<file path="src/rtl/ps2_device_transmitter_if.sv">
`timescale 1ns/1ps
`default_nettype none
// ============================================================================
// Module      : ps2_device_transmitter_if
// Description : Byte request/response handshake plus PS/2 line levels.
// Revision    : 1.0 - initial release
// ============================================================================
interface ps2_device_transmitter_if;
    logic [7:0] tx_data;
    logic       tx_valid;
    logic       host_inhibit;
    logic       tx_ready;
    logic       tx_done;
    logic       ps2_clk_out;
    logic       ps2_data_out;

    modport master (
        output tx_data,
        output tx_valid,
        output host_inhibit,
        input  tx_ready,
        input  tx_done,
        input  ps2_clk_out,
        input  ps2_data_out
    );

    modport slave (
        input  tx_data,
        input  tx_valid,
        input  host_inhibit,
        output tx_ready,
        output tx_done,
        output ps2_clk_out,
        output ps2_data_out
    );
endinterface
`default_nettype wire

</file>
<file path="src/rtl/ps2_device_transmitter.sv">
`timescale 1ns/1ps
`default_nettype none
// ============================================================================
// Module      : ps2_device_transmitter
// Description : PS/2 device-to-host frame transmitter with host inhibit/retry.
// Revision    : 1.0 - initial release
// ============================================================================
module ps2_device_transmitter #(
    parameter int HALF_PERIOD = 2000,
    parameter int GAP_CYCLES  = 16000
) (
    input  logic                     clk,
    input  logic                     rst,
    ps2_device_transmitter_if.slave  bus_io
);

    localparam int MAX_CNT = (HALF_PERIOD > GAP_CYCLES) ? HALF_PERIOD : GAP_CYCLES;
    localparam int CNT_W   = ($clog2(MAX_CNT) > 16) ? $clog2(MAX_CNT) : 16;

    localparam logic [CNT_W-1:0] c_HALF_LAST = CNT_W'(HALF_PERIOD - 1);
    localparam logic [CNT_W-1:0] c_GAP_LAST  = CNT_W'(GAP_CYCLES - 1);
    localparam logic [CNT_W-1:0] c_CNT_ONE   = CNT_W'(1);
    localparam logic [3:0]       c_LAST_IDX  = 4'd10;
    localparam logic [3:0]       c_ABORT_MAX = 4'd9;

    typedef enum logic [2:0] {
        ST_IDLE    = 3'd0,
        ST_SETUP   = 3'd1,
        ST_CLK_LOW = 3'd2,
        ST_GAP     = 3'd3,
        ST_INHIBIT = 3'd4
    } state_t;

    state_t           state_q,    state_d;
    logic [CNT_W-1:0] cnt_q,      cnt_d;
    logic [3:0]       idx_q,      idx_d;
    logic [10:0]      shift_q,    shift_d;
    logic [7:0]       byte_q,     byte_d;
    logic             clk_out_q,  clk_out_d;
    logic             data_out_q, data_out_d;
    logic             ready_q,    ready_d;
    logic             done_q,     done_d;

    logic w_half_end;
    logic w_gap_end;
    logic w_abort;
    logic w_accept;

    // Frame is stored LSB-first so bit 0 of the shifter is always the line value.
    function automatic logic [10:0] build_frame(input logic [7:0] b);
        return {1'b1, ~^b, b, 1'b0};
    endfunction

    assign w_half_end = (cnt_q == c_HALF_LAST);
    assign w_gap_end  = (cnt_q == c_GAP_LAST);
    assign w_abort    = bus_io.host_inhibit && (idx_q <= c_ABORT_MAX);
    assign w_accept   = bus_io.tx_valid && ready_q && !bus_io.host_inhibit;

    always_comb begin
        state_d    = state_q;
        cnt_d      = cnt_q;
        idx_d      = idx_q;
        shift_d    = shift_q;
        byte_d     = byte_q;
        clk_out_d  = clk_out_q;
        data_out_d = data_out_q;
        done_d     = 1'b0;

        case (state_q)
            ST_IDLE: begin
                clk_out_d  = 1'b1;
                data_out_d = 1'b1;
                cnt_d      = '0;
                if (w_accept) begin
                    byte_d     = bus_io.tx_data;
                    shift_d    = build_frame(bus_io.tx_data);
                    idx_d      = 4'd0;
                    data_out_d = 1'b0;
                    state_d    = ST_SETUP;
                end
            end

            ST_SETUP: begin
                if (w_abort) begin
                    state_d    = ST_INHIBIT;
                    cnt_d      = '0;
                    clk_out_d  = 1'b1;
                    data_out_d = 1'b1;
                end else if (w_half_end) begin
                    cnt_d     = '0;
                    clk_out_d = 1'b0;
                    state_d   = ST_CLK_LOW;
                end else begin
                    cnt_d = cnt_q + c_CNT_ONE;
                end
            end

            ST_CLK_LOW: begin
                if (w_abort) begin
                    state_d    = ST_INHIBIT;
                    cnt_d      = '0;
                    clk_out_d  = 1'b1;
                    data_out_d = 1'b1;
                end else if (w_half_end) begin
                    cnt_d     = '0;
                    clk_out_d = 1'b1;
                    if (idx_q == c_LAST_IDX) begin
                        data_out_d = 1'b1;
                        state_d    = ST_GAP;
                    end else begin
                        // Next bit changes together with the rising clock edge.
                        idx_d      = idx_q + 4'd1;
                        shift_d    = {1'b0, shift_q[10:1]};
                        data_out_d = shift_q[1];
                        state_d    = ST_SETUP;
                    end
                end else begin
                    cnt_d = cnt_q + c_CNT_ONE;
                end
            end

            ST_GAP: begin
                clk_out_d  = 1'b1;
                data_out_d = 1'b1;
                if (w_gap_end) begin
                    cnt_d   = '0;
                    done_d  = 1'b1;
                    state_d = ST_IDLE;
                end else begin
                    cnt_d = cnt_q + c_CNT_ONE;
                end
            end

            ST_INHIBIT: begin
                clk_out_d  = 1'b1;
                data_out_d = 1'b1;
                // Any reassertion of inhibit restarts the quiet-time wait.
                if (bus_io.host_inhibit) begin
                    cnt_d = '0;
                end else if (w_gap_end) begin
                    cnt_d      = '0;
                    idx_d      = 4'd0;
                    shift_d    = build_frame(byte_q);
                    data_out_d = 1'b0;
                    state_d    = ST_SETUP;
                end else begin
                    cnt_d = cnt_q + c_CNT_ONE;
                end
            end

            default: begin
                state_d    = ST_IDLE;
                cnt_d      = '0;
                clk_out_d  = 1'b1;
                data_out_d = 1'b1;
            end
        endcase

        ready_d = (state_d == ST_IDLE);
    end

    always_ff @(posedge clk or posedge rst) begin
        if (rst) begin
            state_q    <= ST_IDLE;
            cnt_q      <= '0;
            idx_q      <= 4'd0;
            shift_q    <= 11'd0;
            byte_q     <= 8'd0;
            clk_out_q  <= 1'b1;
            data_out_q <= 1'b1;
            ready_q    <= 1'b1;
            done_q     <= 1'b0;
        end else begin
            state_q    <= state_d;
            cnt_q      <= cnt_d;
            idx_q      <= idx_d;
            shift_q    <= shift_d;
            byte_q     <= byte_d;
            clk_out_q  <= clk_out_d;
            data_out_q <= data_out_d;
            ready_q    <= ready_d;
            done_q     <= done_d;
        end
    end

    assign bus_io.tx_ready     = ready_q;
    assign bus_io.tx_done      = done_q;
    assign bus_io.ps2_clk_out  = clk_out_q;
    assign bus_io.ps2_data_out = data_out_q;

endmodule
`default_nettype wire

</file>
<file path="src/flat_wrapper.sv">
// flat-port wrapper written by rule: the top's interface ports become plain ports
module ps2_device_transmitter_flat 
#(
    parameter int HALF_PERIOD = 2000,
    parameter int GAP_CYCLES  = 16000
)
  (clk, rst, bus_io_tx_data, bus_io_tx_valid, bus_io_host_inhibit, bus_io_tx_ready, bus_io_tx_done, bus_io_ps2_clk_out, bus_io_ps2_data_out);
  ps2_device_transmitter_if bus_io_i ();
  input  logic clk;
  input  logic rst;
  input wire logic [$bits(bus_io_i.tx_data)-1:0] bus_io_tx_data;
  input wire logic [$bits(bus_io_i.tx_valid)-1:0] bus_io_tx_valid;
  input wire logic [$bits(bus_io_i.host_inhibit)-1:0] bus_io_host_inhibit;
  output wire logic [$bits(bus_io_i.tx_ready)-1:0] bus_io_tx_ready;
  output wire logic [$bits(bus_io_i.tx_done)-1:0] bus_io_tx_done;
  output wire logic [$bits(bus_io_i.ps2_clk_out)-1:0] bus_io_ps2_clk_out;
  output wire logic [$bits(bus_io_i.ps2_data_out)-1:0] bus_io_ps2_data_out;
  assign bus_io_i.tx_data = bus_io_tx_data;
  assign bus_io_i.tx_valid = bus_io_tx_valid;
  assign bus_io_i.host_inhibit = bus_io_host_inhibit;
  assign bus_io_tx_ready = bus_io_i.tx_ready;
  assign bus_io_tx_done = bus_io_i.tx_done;
  assign bus_io_ps2_clk_out = bus_io_i.ps2_clk_out;
  assign bus_io_ps2_data_out = bus_io_i.ps2_data_out;
  ps2_device_transmitter #(.HALF_PERIOD(HALF_PERIOD), .GAP_CYCLES(GAP_CYCLES)) u_core (.clk(clk), .rst(rst), .bus_io(bus_io_i));
endmodule
</file>
<file path="config.mk">
export PLATFORM = ihp-sg13g2
export DESIGN_NAME = ps2_device_transmitter_flat
export DESIGN_NICKNAME = d
export VERILOG_FILES = /design/src/rtl/ps2_device_transmitter_if.sv /design/src/rtl/ps2_device_transmitter.sv /design/src/flat_wrapper.sv
export SDC_FILE = /design/constraint.sdc
export NUM_CORES = 1
export LEC_CHECK = 0
export BUFFER_PORTS_ARGS = -buffer_cell sg13g2_buf_2
export CELL_PAD_IN_SITES_DETAIL_PLACEMENT = 0
export CELL_PAD_IN_SITES_GLOBAL_PLACEMENT = 1
export CORE_UTILIZATION = 45
export DETAILED_ROUTE_END_ITERATION = 6
export PLACE_DENSITY_LB_ADDON = 0.1
export SLEW_MARGIN = 10
export SYNTH_ARGS = -nofsm -noshare
export SYNTH_HDL_FRONTEND = slang
export SYNTH_SLANG_ARGS = --single-unit
</file>
<file path="constraint.sdc">
create_clock -name clk -period 2.1 [get_ports clk]
set_clock_uncertainty 0.05 [all_clocks]
set_input_delay 0.42 -clock clk [delete_from_list [all_inputs] [get_ports clk]]
set_output_delay 0.42 -clock clk [all_outputs]
set_load 0.01 [all_outputs]
</file>
# Word-level counts from Yosys, hierarchy flattened
# Cells that the tools add are included.
# op_classes
order_cmp	1
n_mux	44
n_reduce_logical	14
n_shift	0
bitwise	0
n_mul	0
n_div	0
addsub	2
n_eq_ne	16
# op_table
operator	count
$mux 11	6
$mux 16	4
$pmux 16 s3	1
$pmux 11 s3	1
$mux 3	8
$mux 4	6
$add 16x1->16 const B	1
$eq 16x11->1 const B	1
$eq 16x14->1 const B	1
$reduce_xnor 8->1	2
$pmux 3 s5	1
$mux 1	13
$pmux 4 s3	1
$ne 2x1->1 const B	4
$reduce_and 7->1	1
$eq 3x2->1 const B	2
$logic_not 3->1	2
$ne 2x2->1 const B	3
$ne 3x1->1 const B	2
$reduce_and 2->1	3
$add 4x1->4 const B	1
$eq 4x4->1 const B	1
$le 4x4->1 const B	1
$pmux 1 s4	1
other kinds (8)	10
# totals
word_cells	86
n_memories	0
romBits	0
latchBits	0
inputBits	12
mem_bits_rw	0
register_bits	46

# Longest topological paths before layout
# Gate-level depths: netlist of run 1.
# logic_depth
ltp_word	6
depth_mapped	8
mapped_depth_nobuf	6

# Least setup slack after synthesis of run 1
# Ideal clock, no wire load.
# synth_path
path_kind	register to register
from	reg u_core.cnt_q[0]
to	reg u_core.shift_q[1]
path_slack_ps	579
setup_ps	122
period_less_slack_ps	1521
path_stages_with_launch	8
arrival_ps	1349
cell_sequence	dfrbpq_1 > and4_2 > nand4_1 > nor4_2 > a221oi_1 > a21oi_2 > buf_8 > mux2_1
# synth_between
elab_chain_len	3
elab_cells_between_ends	5
cone_classes	4 x eq/ne; 1 x reduce/logical
# synth_lines
item	line_no	text
start, declared	ps2_device_transmitter.sv:35	logic [CNT_W-1:0] cnt_q, cnt_d;
start signal, assigned	ps2_device_transmitter.sv:175	cnt_q <= cnt_d;
$eq 16x14->1 / $eq 16x11->1 (equally long branches)	ps2_device_transmitter.sv:55, ps2_device_transmitter.sv:54	
$ne 2x1->1 (no source line)	-	
$reduce_and 7->1 (no source line) *	-	
end signal, assigned	ps2_device_transmitter.sv:177	shift_q <= shift_d;
end, declared	ps2_device_transmitter.sv:37	logic [10:0] shift_q, shift_d;
# Mark *: on every way between the ends. The rest lies on a longest branch, timed or not.
# A chain may end at the register's enable or synchronous reset.

# Worst setup path after layout of run 1
# layout_path
from	reg u_core.cnt_q[7]
to	reg u_core.idx_q[3]
# layout_between
elab_chain_len	3
elab_cells_between_ends	5
cone_classes	4 x eq/ne; 1 x reduce/logical
# layout_lines
item	line_no	text
$eq 16x14->1 / $eq 16x11->1 (equally long branches)	ps2_device_transmitter.sv:55, ps2_device_transmitter.sv:54	
$ne 2x1->1 (no source line)	-	
$reduce_and 7->1 (no source line) *	-	
end signal, assigned	ps2_device_transmitter.sv:176	idx_q <= idx_d;
end, declared	ps2_device_transmitter.sv:36	logic [3:0] idx_q, idx_d;
# Marked as above.

==> results of run 1 <==
cell type report:
cell class,instances,area [um^2],share of cell area
Clock inverter,3,16.33,0.003502
Sequential cell,45,2205,0.4728
Multi-Input combinational cell,185,1989,0.4265
Clock buffer,9,130.6,0.02802
Timing Repair Buffer,33,268.5,0.05759
Inverter,10,54.43,0.01167
cell usage in the layout, fill, tap and decap left out, types with 2 or more instances in the layout:
cell type | netlist | final
nor2b_1 | 2 | 2
or2_1 | 2 | 2
nand2b_1 | 7 | 7
nor2_1 | 28 | 28
a22oi_1 | 10 | 10
mux2_1 | 18 | 18
o21ai_1 | 12 | 12
nand4_1 | 4 | 4
buf_4 | 0 | 9
nor3_1 | 3 | 3
a21oi_1 | 11 | 11
dfrbpq_1 | 45 | 45
inv_1 | 10 | 13
buf_2 | 1 | 16
and2_1 | 2 | 2
xnor2_1 | 20 | 20
buf_1 | 3 | 17
nand2_1 | 32 | 32
and4_1 | 2 | 2
nand3_1 | 9 | 9
nor4_1 | 4 | 4
or4_1 | 2 | 2
a21o_1 | 2 | 2
xor2_1 | 9 | 9
per-stage QoR:
| step | area (um^2) | power (mW) | hold WS (ps) |
|---|---|---|---|
| after detailed placement | 4516 | 1.190 | 245.7 |
| after floorplan | 4302 | 1.170 | 230.9 |
| final | 4663 | 1.523 | 260.3 |
| after CTS | 4663 | 1.535 | 260.5 |
| after global placement | 4516 | 1.190 | 242.7 |
| after global routing | 4663 | 1.570 | 280.2 |
cells by family (layout without fill, tap and decap cells):
| group | count (synthesis) | after routing | share of synthesized area |
|---|---|---|---|
| xor+xnor | 29 | 29 | 0.09786 |
| compound gates | 37 | 37 | 0.08638 |
| mux | 18 | 18 | 0.07592 |
| flops | 45 | 45 | 0.5125 |
| simple gates | 101 | 101 | 0.2020 |
| buf+inv | 15 | 55 | 0.02531 |
worst paths after layout:
path | startpoint | slack (ps) | cells after the start | endpoint
max | u_core.cnt_q[7] | 250 | 8 | u_core.idx_q[3]
min | u_core.shift_q[10] | 260 | 2 | u_core.shift_q[10]
max reg2reg | u_core.cnt_q[7] | 250 | 8 | u_core.idx_q[3]
min reg2reg | u_core.shift_q[10] | 260 | 2 | u_core.shift_q[10]
max in group asynchronous | rst | 1000 | 4 | u_core.byte_q[4]
min in group asynchronous | rst | 480 | 2 | u_core.cnt_q[14]
power by group:
group | internal [mW] | switching [mW]
Clock | 0.162 | 0.186
Combinational | 0.0204 | 0.0299
Sequential | 1.12 | 0
Total | 1.31 | 0.216
state kept, by name, indices dropped and copies added (netlist names):
| signal | count |
|---|---|
| u_core.byte_q | 8 |
| u_core.state_q | 3 |
| u_core.bus_io.ps2_clk_out | 1 |
| u_core.bus_io.tx_done | 1 |
| u_core.bus_io.tx_ready | 1 |
| u_core.bus_io.ps2_data_out | 1 |
| u_core.shift_q | 10 |
| u_core.idx_q | 4 |
| u_core.cnt_q | 16 |
cell usage after synthesis:
cell type	count	share of area
a21o_1	2	0.0059
nand3b_1	1	0.0030
buf_1	3	0.0051
nor4_1	4	0.010
o21ai_1	12	0.025
nand4_1	4	0.010
nor2_2	1	0.0025
a22oi_1	10	0.025
a21oi_1	11	0.023
xor2_1	9	0.030
nand2b_1	7	0.015
a21oi_2	1	0.0034
nor2_1	28	0.047
nand2_1	32	0.054
nor4_2	1	0.0051
buf_8	1	0.0055
dfrbpq_1	45	0.51
nor3_1	3	0.0063
or4_1	2	0.0067
and4_1	2	0.0067
or2_1	2	0.0042
mux2_1	18	0.076
and2_1	2	0.0042
buf_2	1	0.0021
and4_2	1	0.0038
nor2b_1	2	0.0042
inv_1	10	0.013
a221oi_1	1	0.0034
xnor2_1	20	0.067
nand3_1	9	0.019
critical path: stages, from the launching register on:
cell	delay, ps
dfrbpq_1	240
and2_1	140
nand4_1	210
nor4_1	370
buf_1	180
buf_1	170
and4_1	210
nand3_1	90
o21ai_1	80
layer usage:
| layer | routed length (um) | GRT usage | up-vias |
|---|---|---|---|
| Metal5 | 0 | 0 | - |
| Metal4 | 73 | 0 | 0 |
| Metal3 | 3064 | 0.09487 | 22 |
| Metal2 | 3634 | 0.1372 | 774 |
| Metal1 | - | - | 961 |
==> results.json, run 1 <==
{
  "cp_max_fo": 8,
  "crit_type": "flop to flop",
  "synth.distinct_cells": 30,
  "yosysWarnings": 1,
  "diodes": 0,
  "rsz0062_at_grt": "no",
  "status": "completed",
  "syn_inst": 245,
  "avgSynthCellArea_um2": 17.56,
  "cts_tree": "done",
  "drv_fanout": 0,
  "arrival_ps": 1910,
  "cp-start-kind": "flop",
  "row_count": 25,
  "core_mm2": 0.009208,
  "crit_path_end_kind": "flop",
  "cts_buffer_depth": 2,
  "grt_pass1_wl_mm": 11.08,
  "fin_tns_setup_ps": 0,
  "wirelength_mm": 6.772,
  "grt-ovfl-total": 0,
  "nWellTaps": 0,
  "slew_violations": 0,
  "ant_nets": 0,
  "ys_ff_latch": 45,
  "fmax_mhz": 541.1,
  "drt_iter0_markers": 151,
  "hold_viol": 0,
  "antenna_found_initial": 0,
  "numPortBuffers": 15,
  "viasPerCell": 6.165,
  "cts.reportedPaths.clkPinSlew_ps": 50,
  "place_congestion": 0.4611,
  "cts_resized": 0,
  "dr.pass1.iters": 4,
  "dieHeight_um": 132.8,
  "initial_core_util": 0.4672,
  "setup_ws_ps": 251.8,
  "area_growth_pct": 8.393,
  "final_core_util": 0.5064,
  "wl_per_cell_um": 23.76,
  "cts_buffers": 9,
  "grt_max_degree": 9,
  "dr_total_vias": 1757,
  "hpwl_mm": 5.200,
  "powerDensity_mw_per_mm2": 326.7,
  "grt_use_total": 0.05682,
  "fillCellCount": 543,
  "hold_path.class": "flop to flop",
  "peakVddDrop_v": 0.003424,
  "synthesis.nets": 257,
  "grt_pass1_vias": 1857,
  "die_area_mm2": 0.01763,
  "syn-cell-area_mm2": 0.004302,
  "maxCapViolCount": 0,
  "die_width_um": 132.8,
  "io_pins": 16,
  "relSlewSlack": 0.8523,
  "clock_tree.root_cell": "buf_4",
  "place_ws_ps": 256.0,
  "fin_nets": 296,
  "worstPathRequired_ps": 2160,
  "postCtsSetupBuffers": 0,
  "yosysSeqAreaShare": 0.5125,
  "setup_viol": 0,
  "dp_cells": 273,
  "tightest_slew_ps": 370.4,
  "period_share": 0.8801,
  "drive_above_1_share": 0.1018,
  "cts_max_level": 3,
  "cts_hold_buf": 0,
  "clock_latency_ps": 230,
  "clock-sinks": 45,
  "final_cells": 285,
  "min_period_ps": 1848,
  "drc": 0,
  "power_leakage_nw": 300.7
}
Power figures use the tool's default switching activity.
==> run 2: changes to the inputs <==
--- a/config.mk
+++ b/config.mk
@@ -10,7 +10,7 @@
 export CELL_PAD_IN_SITES_GLOBAL_PLACEMENT = 1
 export CORE_UTILIZATION = 45
 export DETAILED_ROUTE_END_ITERATION = 6
-export PLACE_DENSITY_LB_ADDON = 0.1
+export PLACE_DENSITY = 0.76
 export SLEW_MARGIN = 10
 export SYNTH_ARGS = -nofsm -noshare
 export SYNTH_HDL_FRONTEND = slang
==> constraint.sdc (replaced) <==
create_clock -name clk -period 2.1 [get_ports clk]
set_clock_uncertainty 0.05 [all_clocks]
set_input_delay 0.105 -clock clk [delete_from_list [all_inputs] [get_ports clk]]
set_output_delay 0.105 -clock clk [all_outputs]
set_load 0.01 [all_outputs]
==> run 2 against run 1 <==
First-iteration DRC count shrank 59%. Hold slack got worse by 230 ps. Count of clock-buffer cells in the layout unchanged. Die area did not move. Cell area shrank 0.31%. Maximum frequency grew 1.1%. Clock power about the same. Sequential share of layout area is 0.15 points higher. Register-to-register slack gained 20 ps. Combinational power is essentially flat. Critical endpoint is now u_core.shift_q[5]. Power barely moved. Via count grew 0.17%.
==> results.json, run 2 (synthesis gave the netlist of run 1 again) <==
{
  "tightest_slew_ps": 382.2,
  "cts_tree": "done",
  "hold_viol": 0,
  "final_core_util": 0.5048,
  "cts.reportedPaths.clkPinSlew_ps": 50,
  "area.sequential_mm2": 0.002205,
  "cts_max_level": 3,
  "largest_register_ff_count": 16,
  "relSlewSlack": 0.8476,
  "maxCapViolCount": 0,
  "drive_above_1_share": 0.1025,
  "largestRegisters": "u_core.cnt_q (16), u_core.shift_q (10), u_core.byte_q (8)",
  "power_leakage_nw": 305.6,
  "worstPathRequired_ps": 2160,
  "period_share": 0.8704,
  "wirelength_mm": 6.529,
  "clock-sinks": 45,
  "place_ws_ps": 281.5,
  "dieHeight_um": 132.8,
  "final_common_cell": "dfrbpq_1",
  "powerDensity_mw_per_mm2": 327.7,
  "viasPerCell": 6.219,
  "min_period_ps": 1828,
  "wl_per_cell_um": 23.07,
  "nWellTaps": 0,
  "grt_max_degree": 9,
  "io_pins": 16,
  "fillCellCount": 524,
  "clock_tree.root_cell": "buf_4",
  "peakVddDrop_v": 0.001668,
  "drt_iter0_markers": 62,
  "fmax_mhz": 547.1,
  "cts_buffer_depth": 2,
  "crit_path_cell_trace": "and4_2 -> nand4_1 -> nor4_2 -> a221oi_1 -> a21oi_2 -> buf_2 -> mux2_1",
  "place_congestion": 0.4640,
  "rsz0062_at_grt": "no",
  "postCtsSetupBuffers": 0,
  "grt-ovfl-total": 0,
  "cts_buffers": 9,
  "row_count": 25,
  "crit_type": "flop to flop",
  "diodes": 0,
  "cp-start-kind": "flop",
  "crit_path_end_kind": "flop",
  "regMostFlops": "u_core.cnt_q",
  "fin_nets": 294,
  "slew_violations": 0,
  "grt_pass1_wl_mm": 10.94,
  "hold_path.class": "primary input to flop",
  "setup_ws_ps": 272.1,
  "ant_nets": 0,
  "dr_total_vias": 1760,
  "fin_tns_setup_ps": 0,
  "max_stage_delay_ps": 240,
  "clock_latency_ps": 230,
  "status": "completed",
  "die_area_mm2": 0.01763,
  "initial_core_util": 0.4672,
  "grt_pass1_vias": 1828,
  "core_mm2": 0.009208,
  "dr.pass1.iters": 4,
  "setup_viol": 0,
  "cts_hold_buf": 0,
  "drc": 0,
  "die_width_um": 132.8,
  "mostFrequentLayoutCells": "dfrbpq_1, nand2_1, nor2_1, xnor2_1, mux2_1",
  "cpMaxStageDelayCell": "dfrbpq_1",
  "grt_use_total": 0.05572,
  "hpwl_mm": 5.049,
  "antenna_found_initial": 0,
  "drv_fanout": 0,
  "multi_input_area_mm2": 0.001989,
  "arrival_ps": 1890,
  "cp_max_fo": 8,
  "area_growth_pct": 8.056,
  "numPortBuffers": 15,
  "cts_resized": 0
}
[run 2: cell type report]
class / count / area share
clock inverters: 3 / 0.003513
flip-flops and latches: 45 / 0.4742
multi-input cells: 185 / 0.4278
inverters: 10 / 0.01171
repair buffers: 31 / 0.05464
clock buffers: 9 / 0.02810
[run 2: per-layer routing]
| metal | GRT usage | vias up | wire length, um | part of all wire |
|---|---|---|---|---|
| Metal1 | - | 952 | - | - |
| Metal2 | 0.1359 | 790 | 3391 | 0.52 |
| Metal3 | 0.09205 | 18 | 3072 | 0.47 |
| Metal4 | 0 | 0 | 65 | 0.010 |
| Metal5 | 0 | - | 0 | 0 |
[run 2: worst max-delay path: cells and delay by family (launching register included)]
family                 cells  cell delay [ps]
and+or+nand+nor            3              680
buffers and inverters      1              180
muxes                      1              180
DFF                        1              240
AOI/OAI and AO/OA          2              380
[run 2: where the power goes]
part	total (mW)	switching, mW	internal (mW)
sequential	1.12	0	1.12
combinational	0.0504	0.0302	0.0202
clock	0.348	0.186	0.162
total	1.52	0.216	1.31
[run 2: metrics by stage]
step                area (um^2)  cells  power [mW]  hold slack, ps
floorplan                  4302    245       1.170           184.2
global placement           4502    271       1.190           243.9
detailed placement         4502    271       1.190           246.7
CTS                        4648    283       1.532           24.97
global route               4648    283       1.574           11.75
finish                     4648    283       1.523           33.52
[run 2: worst paths after layout]
check,startpoint,endpoint,slack (ps),depth (start not counted)
worst max-delay path,u_core.cnt_q[0],u_core.shift_q[5],270,7
worst min-delay path,bus_io_tx_data[5],u_core.byte_q[5],30,2
worst max register to register,u_core.cnt_q[0],u_core.shift_q[5],270,7
worst min register to register,u_core.bus_io.ps2_clk_out,u_core.bus_io.ps2_clk_out,260,2
max in group asynchronous,rst,u_core.idx_q[0],1420,4
min in group asynchronous,rst,u_core.cnt_q[15],140,2
